[src/rtl/period_meter_if.sv]
// ----------------------------------------------------------------------------
// period_meter_if
//   Bundles the measured signal, the enable and the measurement results of
//   period_meter into one interface.
//
//   Handshake: valid is a single-cycle strobe from the meter. It has no ready,
//   so it cannot be stalled. In the cycle valid is high, period, high_time and
//   overflow carry a new result. Those three hold their value until the next
//   strobe.
//
//   Signals:
//     sig_in    : measured signal (master -> meter)
//     enable    : level-sensitive measurement enable (master -> meter)
//     period    : clk cycles between the last two rising edges of sig_in
//     high_time : clk cycles sig_in was high within that period
//     valid     : one-cycle result strobe
//     overflow  : last reported period saturated at all-ones
//     busy      : meter is armed or measuring
//
//   Modports:
//     master : drives sig_in/enable and observes the results
//     slave  : the meter itself
// ----------------------------------------------------------------------------
interface period_meter_if #(
    parameter int CNT_WIDTH = 16
);
    logic                 sig_in;
    logic                 enable;
    logic [CNT_WIDTH-1:0] period;
    logic [CNT_WIDTH-1:0] high_time;
    logic                 valid;
    logic                 overflow;
    logic                 busy;

    modport master (
        output sig_in,
        output enable,
        input  period,
        input  high_time,
        input  valid,
        input  overflow,
        input  busy
    );

    modport slave (
        input  sig_in,
        input  enable,
        output period,
        output high_time,
        output valid,
        output overflow,
        output busy
    );
endinterface

[src/rtl/period_meter.sv]
// ----------------------------------------------------------------------------
// period_meter
//   Measures the period and the high time of sig_in in clk cycles. The period
//   is taken between two successive rising edges. Both counters saturate at
//   all-ones. A saturated period is flagged through overflow.
//
//   Build option (macro PERIOD_METER_SYNC_EN):
//     defined   : sig_in passes through a two-flop synchronizer, so it may be
//                 asynchronous to clk.
//     undefined : sig_in is registered once and is assumed synchronous to clk.
//   The reported values are the same in both builds. Only the latency from
//   sig_in to valid changes.
//
//   Ports:
//     clk       : system clock, rising edge
//     reset     : asynchronous active-low reset
//     bus       : period_meter_if.slave (sig_in, enable -> period, high_time,
//                 valid, overflow, busy)
//     state_dbg : current FSM state (0 IDLE, 1 ARM, 2 MEASURE)
// ----------------------------------------------------------------------------
module period_meter #(
    parameter int CNT_WIDTH = 16
) (
    input  logic       clk,
    input  logic       reset,
    period_meter_if.slave bus,
    output logic [1:0] state_dbg
);

    typedef enum logic [1:0] {
        S_IDLE    = 2'd0,
        S_ARM     = 2'd1,
        S_MEASURE = 2'd2
    } state_t;

    localparam logic [CNT_WIDTH-1:0] CNT_MAX = {CNT_WIDTH{1'b1}};
    localparam logic [CNT_WIDTH-1:0] CNT_ONE = {{(CNT_WIDTH-1){1'b0}}, 1'b1};

    // ------------------------------------------------------------------
    // Input stage. sig_ok goes high once sig_s holds a real sample of
    // sig_in rather than a reset value.
    // ------------------------------------------------------------------
    logic sig_s;
    logic sig_ok;

`ifdef PERIOD_METER_SYNC_EN
    logic sig_meta;
    logic ok_meta;

    always_ff @(posedge clk or negedge reset) begin
        if (!reset) begin
            sig_meta <= 1'b0;
            sig_s    <= 1'b0;
            ok_meta  <= 1'b0;
            sig_ok   <= 1'b0;
        end else begin
            sig_meta <= bus.sig_in;
            sig_s    <= sig_meta;
            ok_meta  <= 1'b1;
            sig_ok   <= ok_meta;
        end
    end
`else
    always_ff @(posedge clk or negedge reset) begin
        if (!reset) begin
            sig_s  <= 1'b0;
            sig_ok <= 1'b0;
        end else begin
            sig_s  <= bus.sig_in;
            sig_ok <= 1'b1;
        end
    end
`endif

    // ------------------------------------------------------------------
    // Edge detector. seen_low makes sure that a signal already high when
    // reset is released does not count as a rising edge. An edge is only
    // accepted after sig_in has been sampled low at least once.
    // ------------------------------------------------------------------
    logic sig_prev;
    logic seen_low;
    logic rise;

    always_ff @(posedge clk or negedge reset) begin
        if (!reset) begin
            sig_prev <= 1'b0;
            seen_low <= 1'b0;
        end else begin
            sig_prev <= sig_s;
            seen_low <= seen_low | (sig_ok & ~sig_s);
        end
    end

    assign rise = sig_s & ~sig_prev & seen_low;

    // ------------------------------------------------------------------
    // Measurement FSM. The rising edge that leaves ARM only starts the
    // count. Each later edge in MEASURE reports the count and restarts it.
    // Both counters load 1 on an edge because the edge cycle belongs to
    // the new period, and sig_s is high in that cycle.
    // ------------------------------------------------------------------
    state_t               state;
    logic [CNT_WIDTH-1:0] cnt;
    logic [CNT_WIDTH-1:0] hcnt;
    logic [CNT_WIDTH-1:0] period_r;
    logic [CNT_WIDTH-1:0] high_r;
    logic                 ovf_r;
    logic                 valid_r;

    always_ff @(posedge clk or negedge reset) begin
        if (!reset) begin
            state    <= S_IDLE;
            cnt      <= '0;
            hcnt     <= '0;
            period_r <= '0;
            high_r   <= '0;
            ovf_r    <= 1'b0;
            valid_r  <= 1'b0;
        end else begin
            valid_r <= 1'b0;
            case (state)
                S_IDLE: begin
                    cnt  <= '0;
                    hcnt <= '0;
                    if (bus.enable) begin
                        state <= S_ARM;
                    end
                end
                S_ARM: begin
                    if (!bus.enable) begin
                        state <= S_IDLE;
                    end else if (rise) begin
                        state <= S_MEASURE;
                        cnt   <= CNT_ONE;
                        hcnt  <= CNT_ONE;
                    end
                end
                S_MEASURE: begin
                    if (!bus.enable) begin
                        state <= S_IDLE;
                    end else if (rise) begin
                        period_r <= cnt;
                        high_r   <= hcnt;
                        ovf_r    <= (cnt == CNT_MAX);
                        valid_r  <= 1'b1;
                        cnt      <= CNT_ONE;
                        hcnt     <= CNT_ONE;
                    end else begin
                        if (cnt != CNT_MAX) begin
                            cnt <= cnt + CNT_ONE;
                        end
                        if (sig_s && (hcnt != CNT_MAX)) begin
                            hcnt <= hcnt + CNT_ONE;
                        end
                    end
                end
                default: begin
                    state <= S_IDLE;
                end
            endcase
        end
    end

    assign bus.period    = period_r;
    assign bus.high_time = high_r;
    assign bus.overflow  = ovf_r;
    assign bus.valid     = valid_r;
    assign bus.busy      = (state == S_ARM) || (state == S_MEASURE);
    assign state_dbg     = state;

endmodule

[src/flat_wrapper.sv]
// flat-port wrapper written by rule: the top's interface ports become plain ports
module period_meter_flat 
#(
    parameter int CNT_WIDTH = 16
)
  (clk, reset, state_dbg, bus_sig_in, bus_enable, bus_period, bus_high_time, bus_valid, bus_overflow, bus_busy);
  period_meter_if #(.CNT_WIDTH(CNT_WIDTH)) bus_i ();
  input  logic clk;
  input  logic reset;
  output logic [1:0] state_dbg;
  input wire logic [$bits(bus_i.sig_in)-1:0] bus_sig_in;
  input wire logic [$bits(bus_i.enable)-1:0] bus_enable;
  output wire logic [$bits(bus_i.period)-1:0] bus_period;
  output wire logic [$bits(bus_i.high_time)-1:0] bus_high_time;
  output wire logic [$bits(bus_i.valid)-1:0] bus_valid;
  output wire logic [$bits(bus_i.overflow)-1:0] bus_overflow;
  output wire logic [$bits(bus_i.busy)-1:0] bus_busy;
  assign bus_i.sig_in = bus_sig_in;
  assign bus_i.enable = bus_enable;
  assign bus_period = bus_i.period;
  assign bus_high_time = bus_i.high_time;
  assign bus_valid = bus_i.valid;
  assign bus_overflow = bus_i.overflow;
  assign bus_busy = bus_i.busy;
  period_meter #(.CNT_WIDTH(CNT_WIDTH)) u_core (.clk(clk), .reset(reset), .bus(bus_i), .state_dbg(state_dbg));
endmodule
[config.mk]
export PLATFORM = asap7
export DESIGN_NAME = period_meter_flat
export DESIGN_NICKNAME = d
export VERILOG_FILES = /design/src/rtl/period_meter_if.sv /design/src/rtl/period_meter.sv /design/src/flat_wrapper.sv
export SDC_FILE = /design/constraint.sdc
export NUM_CORES = 1
export LEC_CHECK = 0
export BUFFER_PORTS_ARGS = -buffer_cell BUFx2_ASAP7_75t_R
export CAP_MARGIN = 20
export CORE_AREA = 1 1 11.5 11.7
export CORNER = BC
export CTS_BUF_LIST = BUFx4_ASAP7_75t_R BUFx8_ASAP7_75t_R
export DETAILED_ROUTE_END_ITERATION = 7
export DIE_AREA = 0 0 12.5 12.7
export PLACE_DENSITY = 0.8
export SLEW_MARGIN = 20
export SYNTH_ARGS = -nofsm -noshare
export SYNTH_HDL_FRONTEND = slang
export SYNTH_SLANG_ARGS = --single-unit
export TNS_END_PERCENT = 20
[constraint.sdc]
# times in ps, capacitances in fF
create_clock -name clk -period 670 [get_ports clk]
set_input_delay 134 -clock clk [delete_from_list [all_inputs] [get_ports clk]]
set_output_delay 134 -clock clk [all_outputs]
set_load 2 [all_outputs]
==> results of run 1 <==
[cells in the mapped netlist]
master	n	area [µm²]
AO32x1	1	0.117
XOR2x2	1	0.160
BUFx3	3	0.262
OR5x1	4	0.467
BUFx4f	1	0.117
TIEHIx1	1	0.0437
AO221x1	1	0.146
OA21x2	40	4.08
NOR2x1	10	0.875
AND5x1	3	0.350
AO21x1	32	2.80
AOI21x1	8	0.933
BUFx4	1	0.102
OR2x4	1	0.117
AO31x2	1	0.233
OAI21x1	6	0.700
AOI211x1	3	0.525
OAI22x1	9	1.31
AND2x2	10	0.875
NOR3x1	2	0.321
AO22x1	1	0.131
OR3x4	1	0.131
AOI22x1	1	0.146
BUFx6f	2	0.292
OR3x2	1	0.102
BUFx2	14	1.02
INVx2	2	0.117
OR3x1	21	1.84
OR4x1	10	1.02
OR2x2	7	0.612
OR4x2	3	0.350
AO211x2	1	0.233
NAND2x1	30	2.62
INVx1	60	2.62
AND4x1	7	0.714
OA211x2	12	1.40
AND3x1	10	0.875
DFFASRHQNx1	72	27.3
[area by class of cell]
cell class              count  share of cell area (%)
flip-flops and latches     72                    42.2
multi-input cells         237                    37.4
repair buffers             42                    5.41
tie cells                  73                    4.94
inverters                  62                    4.24
well taps                  78                    3.52
clock buffers               9                    1.42
clock inverters             7                   0.879
[power breakdown]
| part | total [mW] | switching, mW | leakage (nW) | internal (mW) |
|---|---|---|---|---|
| Sequential | 0.131 | 0.00639 | 7.52 | 0.125 |
| Combinational | 0.0841 | 0.0441 | 22.0 | 0.0400 |
| Clock | 0.101 | 0.0626 | 1.09 | 0.0384 |
| Total | 0.316 | 0.113 | 30.6 | 0.203 |
[critical path, cell delays in order]
cell and delay, ps:
BUFx2 14, NAND2x1 13, NOR2x1 47, NAND2x1 75, INVx2 65, NAND2x1 21, OA21x2 18
[kinds of logic after synthesis]
logic type	after synthesis	synth area share, %
other cells	1	0.0780
xor+xnor	1	0.286
compound gates	116	22.8
flops	72	48.7
simple gates	120	20.1
buf+inv	83	8.09
[registers in the layout, summed over array words and instances (netlist names)]
register	count
u_core.cnt	16
u_core.sig_s	1
u_core.sig_prev	1
u_core.bus.overflow	1
u_core.bus.high_time	16
u_core.seen_low	1
u_core.bus.valid	1
u_core.bus.period	16
u_core.state_dbg	2
u_core.hcnt	16
u_core.sig_ok	1
[final timing paths]
| path | startpoint | end | slack (ps) | depth (start not counted) |
|---|---|---|---|---|
| max | bus_enable | u_core.bus.high_time[5] | 300 | 7 |
| min | u_core.sig_ok | u_core.seen_low | 35 | 1 |
| max reg2reg | u_core.state_dbg[0] | u_core.bus.high_time[5] | 331 | 6 |
| min reg2reg | u_core.sig_ok | u_core.seen_low | 35 | 1 |
| max in group asynchronous | reset | u_core.sig_s | 506 | 2 |
| min in group asynchronous | reset | u_core.bus.valid | 98 | 1 |
[metal layers]
| metal | share of wire (%) | vias up | global-route usage [%] | wire length [µm] |
|---|---|---|---|---|
| M4 | 12 | 29 | 2.26 | 121 |
| M7 | 0 | - | 0 | 0 |
| M1 | - | 1477 | - | - |
| M6 | 0 | 0 | 0 | 0 |
| M3 | 48 | 255 | 15.4 | 499 |
| M5 | 2.6 | 0 | 2.91 | 27 |
| M2 | 38 | 2198 | 19.9 | 391 |
==> impl_results.md, run 1 <==
- Post-route non-filler standard cell count: 580
- Sequential element share of the synthesized area: 48.7%
- Placed inst area: 62.6 µm²
- Commonest non-fill, non-tap cell in the layout: TIEHIx1
- Global-route wire length before repair: 1670 µm
- Vias/cell: 6.83
- Ys Warns: 1
- Share of cells above drive strength 1: 27.5%
- Clk buf depth: 2
- Crit Path Category: primary input to register
- # setup viols final: 0
- Effective utilization at floorplan: 51.1%
- Wirelength per Cell: 1.79 µm
- Req. time, crit path: 702 ps
- Max rail drop VDD: 0.00203 V
- Htree depth: 3
- CTS tree: done
- Pwr Total: 316 µW
- Vias in the first global route: 3505
- Placed insts: 562
- # nets final: 501
- Post-layout min period: 370 ps
- Fin Setup TNS: 0 ps
- CP endpoint kind: register
- Cell Pwr Density: 4890 nW/µm²
- Startpoint Class: primary input
- Clk Tree Root Cell: BUFx4
- Post-route setup slack: 300 ps
- Synth Area per Inst: 0.143 µm²
- GRT Total Usage: 8.16%
- Critical path data arrival time: 402 ps
- Detailed placer's ending HPWL: 742 µm
- HP Class: register to register
- Die Footprint: 159 µm²
- Resized Gates After CTS: 0
- Worst relative slew slack: 44.4%
- Congestion Overflow GR: 0
- Clock buffer count from CTS: 9
- Worst Path Max Fanout: 34
- Multi-input logic area: 24.2 µm²
- Final period utilization: 55.2%
- Final-report hold violation count: 0
- Mapped Cells: 393
- Dpl ws: 255 ps
- Max Cap Viol: 0
- Clock latency on the worst-skew pair: 47 ps
- # DRC: 0
- Largest net degree at the start of global routing: 73
- P_leak: 30.6 nW
- Final Skew: 3.08 ps
- Vias: 3959
- Setup bufs post-CTS: 0
- Max Freq: 2.70 GHz
- Slew @ Worst Pin: 178 ps
- RSZ-0062 raised after global routing: no
- Worst-case hold slack: 34.7 ps
- Routability congestion estimate: 0.549
- Flop and latch count out of synthesis: 72
- Synthesized area: 56.1 µm²
- Finished Core Util: 58.9%
- Status: complete, no violations
- Worst-path clk slew: 19 ps
- Distinct cells, synth: 38
- Port Buffers: 40
- DRT antenna net count: 0
- Design area: 64.7 µm²
- Total core area: 110 µm²
- Antenna Cells: 0
- Row count: 39
- Commonest cells after routing, fill and taps aside: TIEHIx1 (73), DFFASRHQNx1 (72), INVx1 (60)
- Die span in y: 12.7 µm
- Register Area: 27.3 µm²
- Max-slew violation count: 0
- Syn-to-layout area delta: 15.4%
- Initial drt markers: 80
- IO Pins: 41
- WL final: 1040 µm
- Die Width: 12.5 µm
- CTS sink count: 72
- Hold buffer count at cts: 0
- # fillers: 558
- First-pass detailed-route iteration total: 3
Power figures use the tool's default switching activity.
==> inputs of run 2 (changes only) <==
--- a/config.mk
+++ b/config.mk
@@ -12,7 +12,7 @@
 export CTS_BUF_LIST = BUFx4_ASAP7_75t_R BUFx8_ASAP7_75t_R
 export DETAILED_ROUTE_END_ITERATION = 7
 export DIE_AREA = 0 0 12.5 12.7
-export PLACE_DENSITY = 0.8
+export PLACE_DENSITY = 0.83
 export SLEW_MARGIN = 20
 export SYNTH_ARGS = -nofsm -noshare
 export SYNTH_HDL_FRONTEND = slang
==> constraint.sdc (replaced) <==
# times in ps, capacitances in fF
create_clock -name clk -period 300 [get_ports clk]
set_input_delay 60 -clock clk [delete_from_list [all_inputs] [get_ports clk]]
set_output_delay 60 -clock clk [all_outputs]
set_load 2 [all_outputs]
==> run 2 against run 1 <==
Worst hold slack got worse by 23 ps. Sequential share of layout area shrank 0.14 points. Routed wire length grew 3.0%. Non-clock buffer count increased by 4. Sequential power increased by 120%. Combinational power grew 120%. Register-to-register slack got worse by 280 ps. Global-route usage grew 0.38 points. Design area up 0.34%. Sequential cell count stayed put. Critical path type is now register to register. Critical endpoint is now u_core.cnt[6].
==> impl_results.md, run 2 (synthesis results as in run 1) <==
- CTS sink count: 72 (unchanged)
- Hold Crit Endpoint: u_core.sig_s
- Worst relative slew slack: 64.2% (+20 points)
- Status: complete, no violations
- Die Width: 12.5 µm (unchanged)
- Clock buffer count from CTS: 9 (unchanged)
- RSZ-0062 raised after global routing: no
- Antenna Cells: 0 (unchanged)
- DRT antenna net count: 0 (unchanged)
- # DRC: 0 (unchanged)
- FF-to-FF path depth: 5 (-1)
- Vias: 4003 (+1.1%)
- WL final: 1070 µm (+3.0%)
- Commonest cells after routing, fill and taps aside: TIEHIx1 (73), DFFASRHQNx1 (72), INVx1 (60)
- P_leak: 30.9 nW (+1.2%)
- CTS tree: done
- Hold buffer count at cts: 0 (unchanged)
- Detailed placer's ending HPWL: 780 µm (+5.1%)
- IO Pins: 41 (unchanged)
- HP Class: primary input to register
- Initial drt markers: 93 (+16%)
- Max-slew violation count: 0 (unchanged)
- # fillers: 564 (+1.1%)
- # nets final: 505 (+0.80%)
- Reg2reg setup slack: 47 ps (-285 ps)
- Critical path data arrival time: 285 ps (-118 ps)
- Max rail drop VDD: 0.00439 V (+120%)
- Placed inst area: 63.2 µm² (+1.0%)
- Row count: 39 (unchanged)
- Worst Path Max Fanout: 10 (-71%)
- CP endpoint kind: register
- Share of cells above drive strength 1: 27.8% (+0.29 points)
- Die span in y: 12.7 µm (unchanged)
- M3 wire len: 526 µm (+5.4%)
- Final Skew: 3.69 ps (+0.603 ps)
- Routability congestion estimate: 0.603 (+9.9%)
- GRT Total Usage: 8.53% (+0.38 points)
- Reg2reg start: u_core.cnt[1]
- Total core area: 110 µm² (unchanged)
- Setup bufs post-CTS: 0 (unchanged)
- Clk buf depth: 2 (unchanged)
- Final-report hold violation count: 0 (unchanged)
- Max Freq: 3.95 GHz
- Largest net degree at the start of global routing: 41 (-44%)
- Fin Setup TNS: 0 ps (unchanged)
- First-pass detailed-route iteration total: 4 (+1)
- Commonest non-fill, non-tap cell in the layout: TIEHIx1
- Vias in the first global route: 3630 (+3.6%)
- Port Buffers: 40 (unchanged)
- Die Footprint: 159 µm² (unchanged)
- Crit Path Category: register to register
- Effective utilization at floorplan: 51.1% (unchanged)
- M2 WL: 377 µm (-3.6%)
- Htree depth: 3 (unchanged)
- Global-route wire length before repair: 1750 µm (+4.8%)
- Post-layout min period: 253 ps
- Wirelength per Cell: 1.84 µm (+2.6%)
- Clk Tree Root Cell: BUFx4
- Startpoint Class: register
- Cell Pwr Density: 11200 nW/µm² (+130%)
- Slew @ Worst Pin: 115 ps (-63.3 ps)
- Crit Reg-Reg Endpoint: u_core.cnt[6]
- HP Start: bus_sig_in
- Routed length on M4: 139 µm (+15%)
- Worst-path clk slew: 16 ps (-3 ps)
- Clock latency on the worst-skew pair: 47 ps (about the same)
- # setup viols final: 0 (unchanged)
- Finished Core Util: 59.1% (+0.20 points)
- Final period utilization: 84.5%
- Resized Gates After CTS: 0 (unchanged)
- Hold Path Stages: 1 (unchanged)
- Design area: 64.9 µm² (+0.34%)
- Vias/cell: 6.88 (+0.76%)
- Max Cap Viol: 0 (unchanged)
- Worst-case hold slack: 11.3 ps (-23.4 ps)
- Syn-to-layout area delta: 15.8%
- Req. time, crit path: 331 ps (-371 ps)
- Congestion Overflow GR: 0 (unchanged)
[run 2: cell count changes in the layout (fill, tap and decap cells not counted), sizes merged]
cell,delta
INV,-7
BUF,+9
[run 2: worst max-delay path by stage]
stage             startpoint            end  cells after the start
2_1_floorplan  u_core.cnt[2]  u_core.cnt[6]                      6
3_3_place_gp   u_core.cnt[1]  u_core.cnt[6]                      5
3_5_place_dp   u_core.cnt[1]  u_core.cnt[6]                      5
4_1_cts        u_core.cnt[1]  u_core.cnt[6]                      5
5_1_grt        u_core.cnt[1]  u_core.cnt[6]                      5
6_report       u_core.cnt[1]  u_core.cnt[6]                      5
[run 2: layout make-up]
type,count,area [µm²],share of cell area [%]
Sequential cell,72,27.3,42.1
Multi-Input combinational cell,237,24.2,37.3
Timing Repair Buffer,46,3.56,5.48
Tie cell,73,3.19,4.92
Inverter,62,2.74,4.22
Tap cell,78,2.27,3.50
Clock buffer,14,1.65,2.54
[run 2: power by group]
group,total [mW],switching (mW),internal (mW)
registers,0.293,0.0141,0.279
logic,0.186,0.0984,0.0876
clock network,0.247,0.116,0.132
[run 2: metrics by stage]
step | total power [mW] | instances | setup slack (ps)
final | 0.727 | 582 | 46.6
after global routing | 0.751 | 582 | 43.5
after CTS | 0.730 | 582 | 48.6
after detailed placement | 0.487 | 568 | 50.3
after global placement | 0.484 | 568 | 55.7
after floorplan | 0.433 | 465 | 76.1
[run 2: worst max-delay path, cell delays in order, from the launching register on]
cell and delay (ps):
DFFASRHQNx1 61, OR4x2 44, OR3x2 34, OR4x1 46, OA211x2 41, OAI22x1 10
[run 2: metal layers]
| metal | track usage (%) | part of all wire, % | vias to the layer above |
|---|---|---|---|
| M1 | - | - | 1483 |
| M2 | 20.5 | 35 | 2200 |
| M3 | 16.6 | 49 | 286 |
| M4 | 2.59 | 13 | 34 |
| M5 | 2.42 | 2.6 | 0 |
| M6 | 0 | 0 | 0 |
| M7 | 0 | 0 | - |
